**src/rtl/thee_sync_qual_pkg.sv**
```systemverilog
// Shared types and helpers for the synchronized-bus qualifier.
package thee_sync_qual_pkg;

    typedef enum logic {
        QS_IDLE = 1'b0,
        QS_PEND = 1'b1
    } qual_state_e;

    // Guarded so an illegal STABLE_CYCLES still yields a legal width before the
    // elaboration check in the top reports it.
    function automatic int cnt_width(input int stable);
        return (stable < 1) ? 1 : $clog2(stable + 1);
    endfunction

endpackage

```
**src/rtl/thee_stable_cnt.sv**
```systemverilog
// Previous-sample register plus saturating run-length counter for the bus.
module thee_stable_cnt
    import thee_sync_qual_pkg::*;
#(
    parameter int               WIDTH         = 4,
    parameter int               STABLE_CYCLES = 3,
    parameter logic [WIDTH-1:0] RST_VAL       = '0
) (
    input  logic             clk,
    input  logic             rstn,
    input  logic [WIDTH-1:0] d_sync,
    output logic [WIDTH-1:0] d_prev,
    output logic             stable_hit
);

    localparam int            CW       = cnt_width(STABLE_CYCLES);
    localparam logic [CW-1:0] CNT_MAX  = CW'(STABLE_CYCLES);
    localparam logic [CW-1:0] CNT_LAST = CW'(STABLE_CYCLES - 1);

    logic [CW-1:0] cnt;

    always_ff @(posedge clk or negedge rstn) begin
        if (!rstn) begin
            d_prev <= RST_VAL;
            cnt    <= '0;
        end else begin
            d_prev <= d_sync;
            if (d_sync != d_prev) begin
                cnt <= '0;
            end else if (cnt != CNT_MAX) begin
                cnt <= cnt + 1'b1;
            end
        end
    end

    // Fires on the single edge that completes STABLE_CYCLES equal compares;
    // saturation keeps it from firing again while the value is held.
    assign stable_hit = (d_sync == d_prev) && (cnt == CNT_LAST);

endmodule

```
**src/rtl/thee_sync_bus_qualifier.sv**
```systemverilog
// Qualifies a synchronized multi-bit bus and hands stable values downstream on valid/ready.
module thee_sync_bus_qualifier
    import thee_sync_qual_pkg::*;
#(
    parameter int               WIDTH         = 4,
    parameter int               STABLE_CYCLES = 3,
    parameter logic [WIDTH-1:0] RST_VAL       = '0
) (
    input  logic             clk,
    input  logic             rstn,
    input  logic [WIDTH-1:0] d_sync,
    output logic [WIDTH-1:0] q_data,
    output logic             q_valid,
    input  logic             q_ready,
    output logic             q_change,
    output logic             q_overrun
);

    if (STABLE_CYCLES < 1) begin : g_bad_stable
        $error("thee_sync_bus_qualifier: STABLE_CYCLES must be >= 1");
    end

    qual_state_e      state, state_nxt;
    logic [WIDTH-1:0] d_prev;
    logic             stable_hit;
    logic             accept;

    thee_stable_cnt #(
        .WIDTH        (WIDTH),
        .STABLE_CYCLES(STABLE_CYCLES),
        .RST_VAL      (RST_VAL)
    ) u_stable_cnt (
        .clk       (clk),
        .rstn      (rstn),
        .d_sync    (d_sync),
        .d_prev    (d_prev),
        .stable_hit(stable_hit)
    );

    // stable_hit implies d_sync == d_prev, so comparing the registered copy is equivalent.
    assign accept = stable_hit && (d_prev != q_data);

    always_ff @(posedge clk or negedge rstn) begin
        if (!rstn) begin
            state <= QS_IDLE;
        end else begin
            state <= state_nxt;
        end
    end

    always_comb begin
        state_nxt = state;
        unique case (state)
            QS_IDLE: if (accept)              state_nxt = QS_PEND;
            QS_PEND: if (q_ready && !accept)  state_nxt = QS_IDLE;
            default:                          state_nxt = QS_IDLE;
        endcase
    end

    always_ff @(posedge clk or negedge rstn) begin
        if (!rstn) begin
            q_data    <= RST_VAL;
            q_change  <= 1'b0;
            q_overrun <= 1'b0;
        end else begin
            q_change  <= accept;
            q_overrun <= accept && (state == QS_PEND) && !q_ready;
            if (accept) begin
                q_data <= d_sync;
            end
        end
    end

    assign q_valid = (state == QS_PEND);

endmodule

```
**config.mk**
```make
export PLATFORM = ihp-sg13g2
export DESIGN_NAME = thee_sync_bus_qualifier
export DESIGN_NICKNAME = d
export VERILOG_FILES = /design/src/rtl/thee_sync_qual_pkg.sv /design/src/rtl/thee_stable_cnt.sv /design/src/rtl/thee_sync_bus_qualifier.sv
export SDC_FILE = /design/constraint.sdc
export NUM_CORES = 1
export LEC_CHECK = 0
export BUFFER_PORTS_ARGS = -buffer_cell sg13g2_buf_2
export CAP_MARGIN = 20
export CELL_PAD_IN_SITES_DETAIL_PLACEMENT = 0
export CELL_PAD_IN_SITES_GLOBAL_PLACEMENT = 2
export CORE_AREA = 35 35 98 101
export CTS_BUF_LIST = sg13g2_buf_16
export CTS_CLUSTER_DIAMETER = 100
export DETAILED_ROUTE_END_ITERATION = 8
export DIE_AREA = 0 0 133 136
export PLACE_DENSITY_LB_ADDON = 0.1
export RECOVER_POWER = 25
export SYNTH_ARGS = -nofsm -noshare
export SYNTH_HDL_FRONTEND = slang
export SYNTH_SLANG_ARGS = --single-unit
export TNS_END_PERCENT = 50
```
**constraint.sdc**
```tcl
create_clock -name clk -period 1.2 [get_ports clk]
set_input_delay 0.18 -clock clk [delete_from_list [all_inputs] [get_ports clk]]
set_output_delay 0.18 -clock clk [all_outputs]
set_load 0.1 [all_outputs]
```
### Yosys cells after proc, flatten, opt, wreduce, memory -nomap -nowiden

Index checks and enable logic that the tools add are counted.

* register bits: 13
* bits in latches: 0
* bits in writable memories: 0
* bits in read-only memories: 0
* input bits: 7
* word-level logic and storage cells: 26
* memories kept: 0

* add/sub/neg operators: 1
* multiply operators: 0
* divide/modulo/power cells: 0
* magnitude comparators: 0
* equality and inequality tests: 5
* shifts and indexed selects: 0
* muxes and demuxes: 5
* bitwise operators: 1
* reductions and logical operators: 8

Operator list (count)
* 4-bit inequality test: 2
* 1-bit logical AND: 5
* 4-bit == test: 1
* 2-bit 2-to-1 mux: 2
* 2-bit by 1-bit adder with 2-bit output (second input constant): 1
* 2-bit == test (second input constant): 1
* 1-bit logical NOT: 2
* 1-bit 2-to-1 mux: 2
* 2-bit inequality test (second input constant): 1
* 1-bit one-hot mux with 2 select lines: 1
* 2-bit nonzero test: 1
* 1-bit inverter: 1

### Depth between registers and ports, before layout

Gate-level depths: netlist of run 1.

* word-level depth: 7
* gate-level depth with buffers: 5

### Hierarchy

Synthesis of run 1 repeated with hierarchy kept, for this count alone.

* cells, all modules: 37
* area total of the unflattened synthesis: 925.3 um2

Modules (own cells, without submodules)
* thee_sync_bus_qualifier: instances 1, cells an instance 21, area each 524.4 um2
* thee_stable_cnt: instances 1, cells an instance 16, area each 401.0 um2

### Worst setup path before layout of run 1

Ideal clock, no wire load.

* path type: register -> register
* start point: register q_data[1]
* end point: register q_data[0]
* arrival time: 1119 ps
* required time: 1074 ps
* slack: -45 ps
* cell stages (with the launch flop): 6
* path through: dfrbpq_1 xor2_1 nor4_1 or4_1 buf_4 mux2_1

* longest elaborated chain between the ends: 2

Ends and longest elaborated chain
* start: declaration: line thee_sync_bus_qualifier.sv:12 `output logic [WIDTH-1:0] q_data,`
* start signal: assignment: line thee_sync_bus_qualifier.sv:69 `q_data <= d_sync;`
* 4-bit inequality test: line thee_sync_bus_qualifier.sv:41 `assign accept = stable_hit && (d_prev != q_data);`
* 1-bit logical AND: line thee_sync_bus_qualifier.sv:41

No other way between the ends.
A chain may end at the register's enable or synchronous reset.

### Worst setup path after layout of run 1

* start point: register u_stable_cnt.d_prev[2]
* end point: register q_data[1]

* longest elaborated chain between the ends: 3

Ends and longest elaborated chain
* start: declaration: line thee_stable_cnt.sv:12 `output logic [WIDTH-1:0] d_prev,`
* start signal: assignment: line thee_stable_cnt.sv:27 `d_prev <= d_sync;`
* 4-bit == test: line thee_stable_cnt.sv:38 `assign stable_hit = (d_sync == d_prev) && (cnt == CNT_LAST);`
* 1-bit logical AND: line thee_stable_cnt.sv:38
* 1-bit logical AND (*): line thee_sync_bus_qualifier.sv:41

Mark *: on every way between the ends. The rest lies on a longest branch, timed or not.

==> impl_metrics.env, run 1 <==
export IMPL_run_status="complete, no violations"
export IMPL_cellLeakagePower_nw=170.4
export IMPL_layoutNonFillerInstCount=54
export IMPL_clk_latency_ps=120
export IMPL_critical_path_top_delay_family="simple AND/OR/NAND/NOR gates"
export IMPL_cp_arrival_ps=1070
export IMPL_synthesis_nets=44
export IMPL_worst_setup_path_type="reg2reg"
export IMPL_synth_ff_latch_count=13
export IMPL_nature_of_the_critical_path_endpoint="register"
export IMPL_finalWeightedCongestion=0.4864
export IMPL_drv_cap=0
export IMPL_place_hpwl_um=1440
export IMPL_yosys_area_top_type="sg13g2_dfrbpq_1"
export IMPL_finalSetupTns_ps=0
export IMPL_achievable_frequency_mhz=935.0
export IMPL_netlist_cell_type_count=13
export IMPL_critical_path_cell_chain="xnor2_1 -> nand4_1 -> or4_1 -> mux2_1"
export IMPL_layout_cells_most_common="sg13g2_dfrbpq_1"
export IMPL_detail_route_wirelength_metal2_um=962
export IMPL_total_count_of_max_transition_violations_in_the_final_report=0
export IMPL_initial_utilization_pct=24.57
export IMPL_post_route_min_period_ps=1069
export IMPL_cts_root_buf="sg13g2_buf_16"
export IMPL_syn_avg_cell_area_um2=25.25
export IMPL_setup_violations_final=0
export IMPL_detail_route_drc_violations=0
export IMPL_layout_area_seq_um2=644.1
export IMPL_rsz_0062_raised_after_global_routing="no"
export IMPL_grt_util_all_layers_pct=1.422
export IMPL_hold_buffers=0
export IMPL_fin_worst_hold_slack_ps=173.8
export IMPL_yosys_warnings=1
export IMPL_htree_levels=1
export IMPL_gr_total_overflow=0
export IMPL_layout_worst_path_cycle_share_pct=89.12
export IMPL_cts_root_to_sink_buffers=2
export IMPL_most_common_layout_cells="9 x sg13g2_dfrbpq_1, 8 x sg13g2_buf_2, 6 x sg13g2_buf_1"
export IMPL_post_cts_setup_buffer_count=0
export IMPL_cts_sinks=13
export IMPL_synthDominantCellAreaShare_pct=68.16
export IMPL_worst_setup_path_start_kind="register"
export IMPL_total_nets_final=62
export IMPL_seq_area_frac_synth_pct=68.16
export IMPL_die_h_um=136
export IMPL_cells_after_dpl=50
export IMPL_worst_slew_pin_slew_ps=228.5
export IMPL_antenna_violations_before_repair=0
export IMPL_core_um2=3803
export IMPL_pin_count_of_the_biggest_net_entering_global_routing=9
export IMPL_syn_inst=37
export IMPL_cts_resized=0
export IMPL_design_die_area_um2=18090
export IMPL_nFillCells=253
export IMPL_worst_ep_required_time_ps=1210
export IMPL_metal4_wirelength_um=0
export IMPL_max_slew_margin_vs_limit_pct=90.89
export IMPL_num_antenna_cells=0
export IMPL_top_level_ports=14
export IMPL_routed_via_count=289
export IMPL_drv_fanout=0
export IMPL_detail_route_wl_per_cell_um=31.89
export IMPL_hp_class="in2reg"
export IMPL_num_tap_cells=0
export IMPL_postRouteAntennaNets=0
export IMPL_grt_first_pass_wirelength_um=2469
export IMPL_clock_pin_slew_of_the_registers_on_the_worst_case_setup_and_hold_paths_ps=20
export IMPL_multi_input_comb_area_um2=266.7
export IMPL_drt_wl_total_um=1722
export IMPL_worst_path_buf_inv=0
export IMPL_worst_path_max_delay_cell="sg13g2_or4_1"
export IMPL_tritoncts_num_buffers=3
export IMPL_grt_pass1_vias=315
export IMPL_synthTopCellsByArea="sg13g2_dfrbpq_1 68%, sg13g2_mux2_1 7.8%, sg13g2_xnor2_1 6.2%"
export IMPL_post_route_cells_drive_above_1_share_pct=27.78
export IMPL_tritoncts="done"
export IMPL_drt_pass1_iterations=4
export IMPL_placement_io_buffers=13
export IMPL_detailroute_wirelength_metal3_um=759
export IMPL_layout_core_utilization_pct=31.15
export IMPL_chipWidth_um=133
export IMPL_drt_iter0_markers=11
export IMPL_area_growth_pct=26.80
export IMPL_worst_clock_skew_ps=0.7560
export IMPL_synth_area_um2=934.4
export IMPL_vdd_ir_drop_max_mv=7.043
export IMPL_worst_path_largest_cell_delay_ps=310
export IMPL_critical_path_peak_fanout=7
export IMPL_floorplan_rows=16
export IMPL_pwr_dens_nw_per_um2=963.9
export IMPL_report_final_hold_viol_count=0
export IMPL_via_density_per_instance=5.352
-- worst paths after layout --
check                                        from                     end  slack, ps  cells after the start
min in group asynchronous                    rstn               q_data[1]        350                      1
setup / recovery           u_stable_cnt.d_prev[2]               q_data[1]        130                      4
hold reg to reg                           q_valid               q_overrun        290                      2
setup reg to reg           u_stable_cnt.d_prev[2]               q_data[1]        130                      4
max in group asynchronous                    rstn  u_stable_cnt.d_prev[3]        550                      2
hold / removal                          d_sync[1]  u_stable_cnt.d_prev[1]        170                      1
-- report_power, final --
group / internal (W) / switching [W]
Sequential: 0.000598 / 0.00000602
Combinational: 0.0000168 / 0.0000298
Clock: 0.000366 / 0.000125
Total: 0.000982 / 0.000160
-- flip-flops by register name (all words and copies together) (netlist names) --
name,count
q_data,4
u_stable_cnt.d_prev,4
u_stable_cnt.cnt,2
q_change,1
q_overrun,1
q_valid,1
-- synthesized netlist by cell type --
library cell and count:
sg13g2_dfrbpq_1 13, sg13g2_mux2_1 4, sg13g2_xnor2_1 4, sg13g2_xor2_1 4, sg13g2_inv_1 3, sg13g2_a21oi_1 2
sg13g2_buf_4 1, sg13g2_nand2_1 1, sg13g2_nand2b_1 1, sg13g2_nand4_1 1, sg13g2_nor2_1 1, sg13g2_nor4_1 1
sg13g2_or4_1 1
-- final cells by class --
class / instances / area share [%]
sequential: 13 / 54.36
clock buffer: 3 / 11.49
multi-input combinational: 20 / 22.51
timing repair buffer: 14 / 9.801
inverter: 3 / 1.378
clock inverter: 1 / 0.4594
-- kinds of logic (layout without fill, tap and decap cells) --
logic type      Yosys count  count (layout)  synth area share, %
compound gates            2               2                1.942
xor+xnor                  8               8                12.43
buf+inv                   4              21                3.301
flops                    13              13                68.16
mux                       4               4                7.767
simple gates              6               6                6.408
-- layer usage --
layer | track usage [%] | part of all wire, %
Metal2 | 3.600 | 56
Metal5 | 0 | 0
Metal3 | 2.247 | 44
Metal4 | 0 | 0
-- through the flow --
stage / setup WS, ps / cell area, um2 / total power [W]
after floorplan: 129.0 / 941.7 / 0.0006360
after global placement: 80.80 / 1052 / 0.0006571
after detailed placement: 77.62 / 1052 / 0.0006579
after CTS: 117.6 / 1194 / 0.001155
after global routing: 79.60 / 1185 / 0.001174
final: 130.5 / 1185 / 0.001142
Power figures use the tool's default switching activity.
==> run 2: changes to the inputs <==
- SETUP_SLACK_MARGIN: unset -> 0.4
==> impl_metrics.env, run 2 (same netlist as run 1, synthesis figures left out) <==
export IMPL_cts_root_to_sink_buffers=2
export IMPL_setup_slack_ps=163.9
export IMPL_drt_pass1_iterations=2
export IMPL_htree_levels=1
export IMPL_placement_io_buffers=13
export IMPL_worst_setup_path_type="reg2reg"
export IMPL_num_tap_cells=0
export IMPL_drv_fanout=0
export IMPL_run_status="complete, no violations"
export IMPL_total_nets_final=73
export IMPL_top_level_ports=14
export IMPL_registers_with_the_most_flip_flops="q_data x4, u_stable_cnt.d_prev x4, u_stable_cnt.cnt x2"
export IMPL_routed_via_count=333
export IMPL_post_route_cells_drive_above_1_share_pct=40.00
export IMPL_nature_of_the_critical_path_endpoint="register"
export IMPL_dpl_cell_area_um2=1060
export IMPL_detail_route_wl_per_cell_um=28.74
export IMPL_rsz_0062_raised_after_global_routing="yes"
export IMPL_critical_path_peak_fanout=2
export IMPL_finalWeightedCongestion=0.4772
export IMPL_die_h_um=136
export IMPL_design_die_area_um2=18090
export IMPL_finish_instance_area_um2=1323
export IMPL_worst_ep_required_time_ps=1200
export IMPL_detail_route_drc_violations=0
export IMPL_num_antenna_cells=0
export IMPL_vdd_ir_drop_max_mv=2.759
export IMPL_drt_wl_total_um=1868
export IMPL_gr_total_overflow=0
export IMPL_clk_latency_ps=120
export IMPL_clock_pin_slew_of_the_registers_on_the_worst_case_setup_and_hold_paths_ps=20
export IMPL_core_um2=3803
export IMPL_preCtsSetupSlack_ps=71.48
export IMPL_postRouteAntennaNets=0
export IMPL_floorplan_rows=16
export IMPL_drv_cap=0
export IMPL_most_common_layout_cells="13 x sg13g2_buf_1, 10 x sg13g2_buf_2, 8 x sg13g2_dfrbpq_2"
export IMPL_multi_input_comb_area_um2=281.2
export IMPL_worst_slew_pin_slew_ps=235.3
export IMPL_grt_pass1_vias=355
export IMPL_via_density_per_instance=5.123
export IMPL_grt_first_pass_wirelength_um=2671
export IMPL_layout_cells_most_common="sg13g2_buf_1"
export IMPL_setup_violations_final=0
export IMPL_worst_clock_skew_ps=0.3236
export IMPL_layout_area_seq_um2=651.4
export IMPL_cellLeakagePower_nw=163.0
export IMPL_chipWidth_um=133
export IMPL_area_growth_pct=41.55
export IMPL_layout_worst_path_cycle_share_pct=86.34
export IMPL_total_count_of_max_transition_violations_in_the_final_report=0
export IMPL_hp_class="in2reg"
export IMPL_layout_core_utilization_pct=34.78
export IMPL_hold_buffers=0
export IMPL_pwr_dens_nw_per_um2=871.2
export IMPL_finalSetupTns_ps=0
export IMPL_drt_iter0_markers=6
export IMPL_tritoncts="done"
export IMPL_nFillCells=250
export IMPL_worst_setup_path_start_kind="register"
export IMPL_tritoncts_num_buffers=3
export IMPL_cts_sinks=13
export IMPL_initial_utilization_pct=24.57
export IMPL_pin_count_of_the_biggest_net_entering_global_routing=9
export IMPL_post_route_min_period_ps=1036
export IMPL_max_slew_margin_vs_limit_pct=90.62
export IMPL_achievable_frequency_mhz=965.2
export IMPL_place_hpwl_um=1411
export IMPL_cts_root_buf="sg13g2_buf_16"
export IMPL_grt_util_all_layers_pct=1.450
export IMPL_cp_arrival_ps=1040
export IMPL_report_final_hold_viol_count=0
export IMPL_antenna_violations_before_repair=0
run 2: layout make-up:
| type | count | share of cell area, % |
|---|---|---|
| clock buffers | 3 | 10.29 |
| clock inverters | 1 | 0.4115 |
| inverters | 3 | 1.235 |
| multi-input cells | 20 | 21.26 |
| flip-flops and latches | 13 | 49.25 |
| repair buffers | 25 | 17.56 |
run 2: metal layers:
| layer | global-route usage (%) | vias up | routed length, um |
|---|---|---|---|
| Metal3 | 2.365 | 6 | 751 |
| Metal4 | 0 | 0 | 10 |
| Metal1 | - | 190 | - |
| Metal5 | 0 | - | 0 |
| Metal2 | 3.575 | 137 | 1106 |
run 2: per-stage QoR:
| stage | cells | power [W] | hold slack, ps |
|---|---|---|---|
| floorplan | 37 | 0.0006360 | 212.2 |
| global placement | 51 | 0.0006577 | 279.4 |
| detailed placement | 51 | 0.0006585 | 279.8 |
| CTS | 63 | 0.001157 | 160.8 |
| global route | 65 | 0.001180 | 179.0 |
| finish | 65 | 0.001152 | 179.0 |
run 2: critical path: stages (launching register included):
cell	delay, ps
sg13g2_dfrbpq_2	180
sg13g2_xnor2_1	90
sg13g2_nand4_1	150
sg13g2_buf_1	100
sg13g2_buf_2	70
sg13g2_buf_1	60
sg13g2_buf_1	60
sg13g2_buf_1	70
sg13g2_buf_2	90
sg13g2_a21oi_2	50
run 2: report_power, final:
part / internal, W / switching (W) / total, W
Combinational: 0.0000220 / 0.0000340 / 0.0000560
Sequential: 0.000602 / 0.00000556 / 0.000607
Clock: 0.000366 / 0.000123 / 0.000489
run 2: worst paths after layout:
path	from	to	slack, ps	cells after the start
worst max-delay path	u_stable_cnt.d_prev[3]	u_stable_cnt.cnt[0]	160	9
worst min-delay path	d_sync[1]	u_stable_cnt.d_prev[1]	180	1
worst max register to register	u_stable_cnt.d_prev[3]	u_stable_cnt.cnt[0]	160	9
worst min register to register	u_stable_cnt.cnt[0]	u_stable_cnt.cnt[0]	300	1
max in group asynchronous	rstn	q_data[2]	550	2
min in group asynchronous	rstn	u_stable_cnt.d_prev[3]	340	1
run 2: what timing repair did:
action                                  in CTS  in global routing
setup buffers                                8                  2
endpoints found under the setup margin       7                  9
pin swaps                                    3                  6
gates resized for setup                      4                  7
==> run 3: changes to the inputs <==
--- a/config.mk
+++ b/config.mk
@@ -12,5 +12,5 @@
 export CORE_AREA = 35 35 98 101
 export CTS_BUF_LIST = sg13g2_buf_16
-export CTS_CLUSTER_DIAMETER = 100
+export CTS_CLUSTER_DIAMETER = 30
 export DETAILED_ROUTE_END_ITERATION = 8
 export DIE_AREA = 0 0 133 136
@@ -20,4 +20,5 @@
 export SYNTH_ARGS = -nofsm -noshare
 export SYNTH_HDL_FRONTEND = slang
+export SYNTH_HIERARCHICAL = 1
 export SYNTH_SLANG_ARGS = --single-unit
 export TNS_END_PERCENT = 50
==> constraint.sdc (replaced) <==
create_clock -name clk -period 1.2 [get_ports clk]
set_input_delay 0.12 -clock clk [delete_from_list [all_inputs] [get_ports clk]]
set_output_delay 0.12 -clock clk [all_outputs]
set_load 0.1 [all_outputs]
==> impl_metrics.env, run 3 <==
export IMPL_run_status="complete, no violations"
export IMPL_worst_slew_pin_slew_ps=225.7
export IMPL_worst_clock_skew_ps=0.8499
export IMPL_clock_pin_slew_of_the_registers_on_the_worst_case_setup_and_hold_paths_ps=20
export IMPL_synthDominantCellAreaShare_pct=68.82
export IMPL_worst_ep_required_time_ps=1200
export IMPL_drt_iter0_markers=5
export IMPL_layout_cells_most_common="sg13g2_buf_1"
export IMPL_netlist_cell_type_count=11
export IMPL_most_common_layout_cells="12 x sg13g2_buf_1, 8 x sg13g2_xnor2_1, 8 x sg13g2_buf_2, 8 x sg13g2_dfrbpq_2, 5 x sg13g2_dfrbpq_1"
export IMPL_synth_area_um2=925.3
export IMPL_cts_root_buf="sg13g2_buf_16"
export IMPL_tritoncts_num_buffers=3
export IMPL_worst_setup_path_type="reg2reg"
export IMPL_achievable_frequency_mhz=1000
export IMPL_grt_pass1_vias=376
export IMPL_cts_root_to_sink_buffers=2
export IMPL_chipWidth_um=133
export IMPL_core_um2=3803
export IMPL_yosys_area_top_type="sg13g2_dfrbpq_1"
export IMPL_pin_count_of_the_biggest_net_entering_global_routing=9
export IMPL_grt_first_pass_wirelength_um=2664
export IMPL_clk_latency_ps=120
export IMPL_total_nets_final=70
export IMPL_design_die_area_um2=18090
export IMPL_antenna_violations_before_repair=0
export IMPL_postRouteAntennaNets=0
export IMPL_hp_class="in2reg"
export IMPL_num_antenna_cells=0
export IMPL_vdd_ir_drop_max_mv=3.444
export IMPL_grt_util_all_layers_pct=1.467
export IMPL_synthTopCellsByArea="sg13g2_dfrbpq_1 69%, sg13g2_xnor2_1 13%, sg13g2_mux2_1 7.8%"
export IMPL_post_route_min_period_ps=999.7
export IMPL_critical_path_peak_fanout=5
export IMPL_rsz_0062_raised_after_global_routing="yes"
export IMPL_drv_fanout=0
export IMPL_gr_total_overflow=0
export IMPL_setup_violations_final=0
export IMPL_synth_most_common_cell="sg13g2_dfrbpq_1"
export IMPL_floorplan_rows=16
export IMPL_report_final_hold_viol_count=0
export IMPL_detail_route_drc_violations=0
export IMPL_area_growth_pct=36.47
export IMPL_synthesis_nets=44
export IMPL_syn_inst=37
export IMPL_htree_levels=1
export IMPL_total_count_of_max_transition_violations_in_the_final_report=0
export IMPL_synth_common_cells="13 x sg13g2_dfrbpq_1, 8 x sg13g2_xnor2_1, 4 x sg13g2_mux2_1"
export IMPL_finalWeightedCongestion=0.4847
export IMPL_hold_path_cell_count=1
export IMPL_routed_via_count=330
export IMPL_registers_with_the_most_flip_flops="q_data x4, u_stable_cnt/d_prev x4, u_stable_cnt/cnt x2"
export IMPL_detail_route_wirelength_metal2_um=997
export IMPL_via_density_per_instance=5.323
export IMPL_design_power_total_w=0.001137
export IMPL_layout_core_utilization_pct=33.21
export IMPL_metal4_wirelength_um=8
export IMPL_tritoncts="done"
export IMPL_ys_flop_type="sg13g2_dfrbpq_1"
export IMPL_die_h_um=136
export IMPL_cts_sinks=13
export IMPL_cellLeakagePower_nw=167.4
export IMPL_top_level_ports=14
export IMPL_num_tap_cells=0
export IMPL_layout_worst_path_cycle_share_pct=83.31
export IMPL_initial_utilization_pct=24.33
export IMPL_placement_io_buffers=13
export IMPL_nature_of_the_critical_path_endpoint="register"
export IMPL_worst_r2r_cell_count=6
export IMPL_max_slew_margin_vs_limit_pct=91.00
export IMPL_drt_wl_total_um=1829
export IMPL_drt_pass1_iterations=3
export IMPL_syn_avg_cell_area_um2=25.01
export IMPL_cp_arrival_ps=1000
export IMPL_place_hpwl_um=1391
export IMPL_synth_ff_latch_count=13
export IMPL_yosys_warnings=4
export IMPL_finalSetupTns_ps=0
export IMPL_pwr_dens_nw_per_um2=900.4
export IMPL_worst_setup_path_start_kind="register"
export IMPL_post_route_cells_drive_above_1_share_pct=35.48
export IMPL_detail_route_wl_per_cell_um=29.50
export IMPL_seq_area_frac_synth_pct=68.82
export IMPL_drv_cap=0
export IMPL_detailroute_wirelength_metal3_um=823
## run 3: cell types whose count changed after synthesis, sizes merged
cell   previous run  this run
nand2             1         2
buf               1         0
xnor2             4         8
xor2              4         0
nor3              0         1
nor4              1         0
or4               1         0
nand4             1         2
## run 3: cell families (layout without fill, tap and decap cells)
group                  after synthesis  in the layout  share of synthesized area, %
flip-flops                          13             13                         68.82
buffers and inverters                3             28                         1.765
AND/OR/NAND/NOR                      7              7                         7.059
AO/OA/AOI/OAI                        2              2                         1.961
multiplexers                         4              4                         7.843
XOR/XNOR                             8              8                         12.55
## run 3: where the power goes
part           switching (W)  internal (W)
Sequential        0.00000494      0.000599
Combinational      0.0000257     0.0000174
Clock               0.000123      0.000366
Total               0.000154      0.000983
## run 3: critical path, cell delays in order (launching register included)
cell	delay, ps
sg13g2_dfrbpq_2	190
sg13g2_xnor2_1	90
sg13g2_nand4_1	180
sg13g2_nor3_2	120
sg13g2_nand2_2	130
sg13g2_buf_4	120
sg13g2_nor2_1	50
## run 3: timing repair
item | 4_1_cts | 5_1_grt
gates resized for setup | 5 | 0
pin swaps | 3 | 2
setup buffers | 6 | 1
endpoints found under the setup margin | 7 | 9
hold buffers | 0 | 0
## run 3: worst paths after layout
kind	start	to	slack, ps
max	u_stable_cnt/d_prev[2]	q_overrun	200
min reg2reg	q_valid	q_overrun	290
max in group asynchronous	rstn	q_data[0]	620
min in group asynchronous	rstn	u_stable_cnt/d_prev[1]	280
max reg2reg	u_stable_cnt/d_prev[2]	q_overrun	200
min	d_sync[0]	u_stable_cnt/d_prev[0]	120
## run 3: layout make-up
type / count / area, um2
fill: 244 / 2540
sequential: 13 / 651.4
multi-input combinational: 21 / 279.4
timing repair buffer: 21 / 174.2
clock buffer: 3 / 136.1
inverter: 3 / 16.33
clock inverter: 1 / 5.443
## run 3: metrics by stage
step / hold WS (ps) / cell area, um2 / instances / worst slack, ps
2_1_floorplan: 152.2 / 932.6 / 37 / 207.6
3_3_place_gp: 227.3 / 1058 / 51 / 113.2
3_5_place_dp: 232.4 / 1058 / 51 / 96.80
4_1_cts: 100.7 / 1265 / 61 / 189.6
5_1_grt: 122.3 / 1263 / 62 / 126.7
6_report: 116.0 / 1263 / 62 / 200.3
## run 3: layer usage
| metal | GRT usage [%] | part of all wire [%] | up-vias |
|---|---|---|---|
| Metal1 | - | - | 183 |
| Metal2 | 3.550 | 55 | 145 |
| Metal3 | 2.443 | 45 | 2 |
| Metal4 | 0 | 0.44 | 0 |
| Metal5 | 0 | 0 | - |
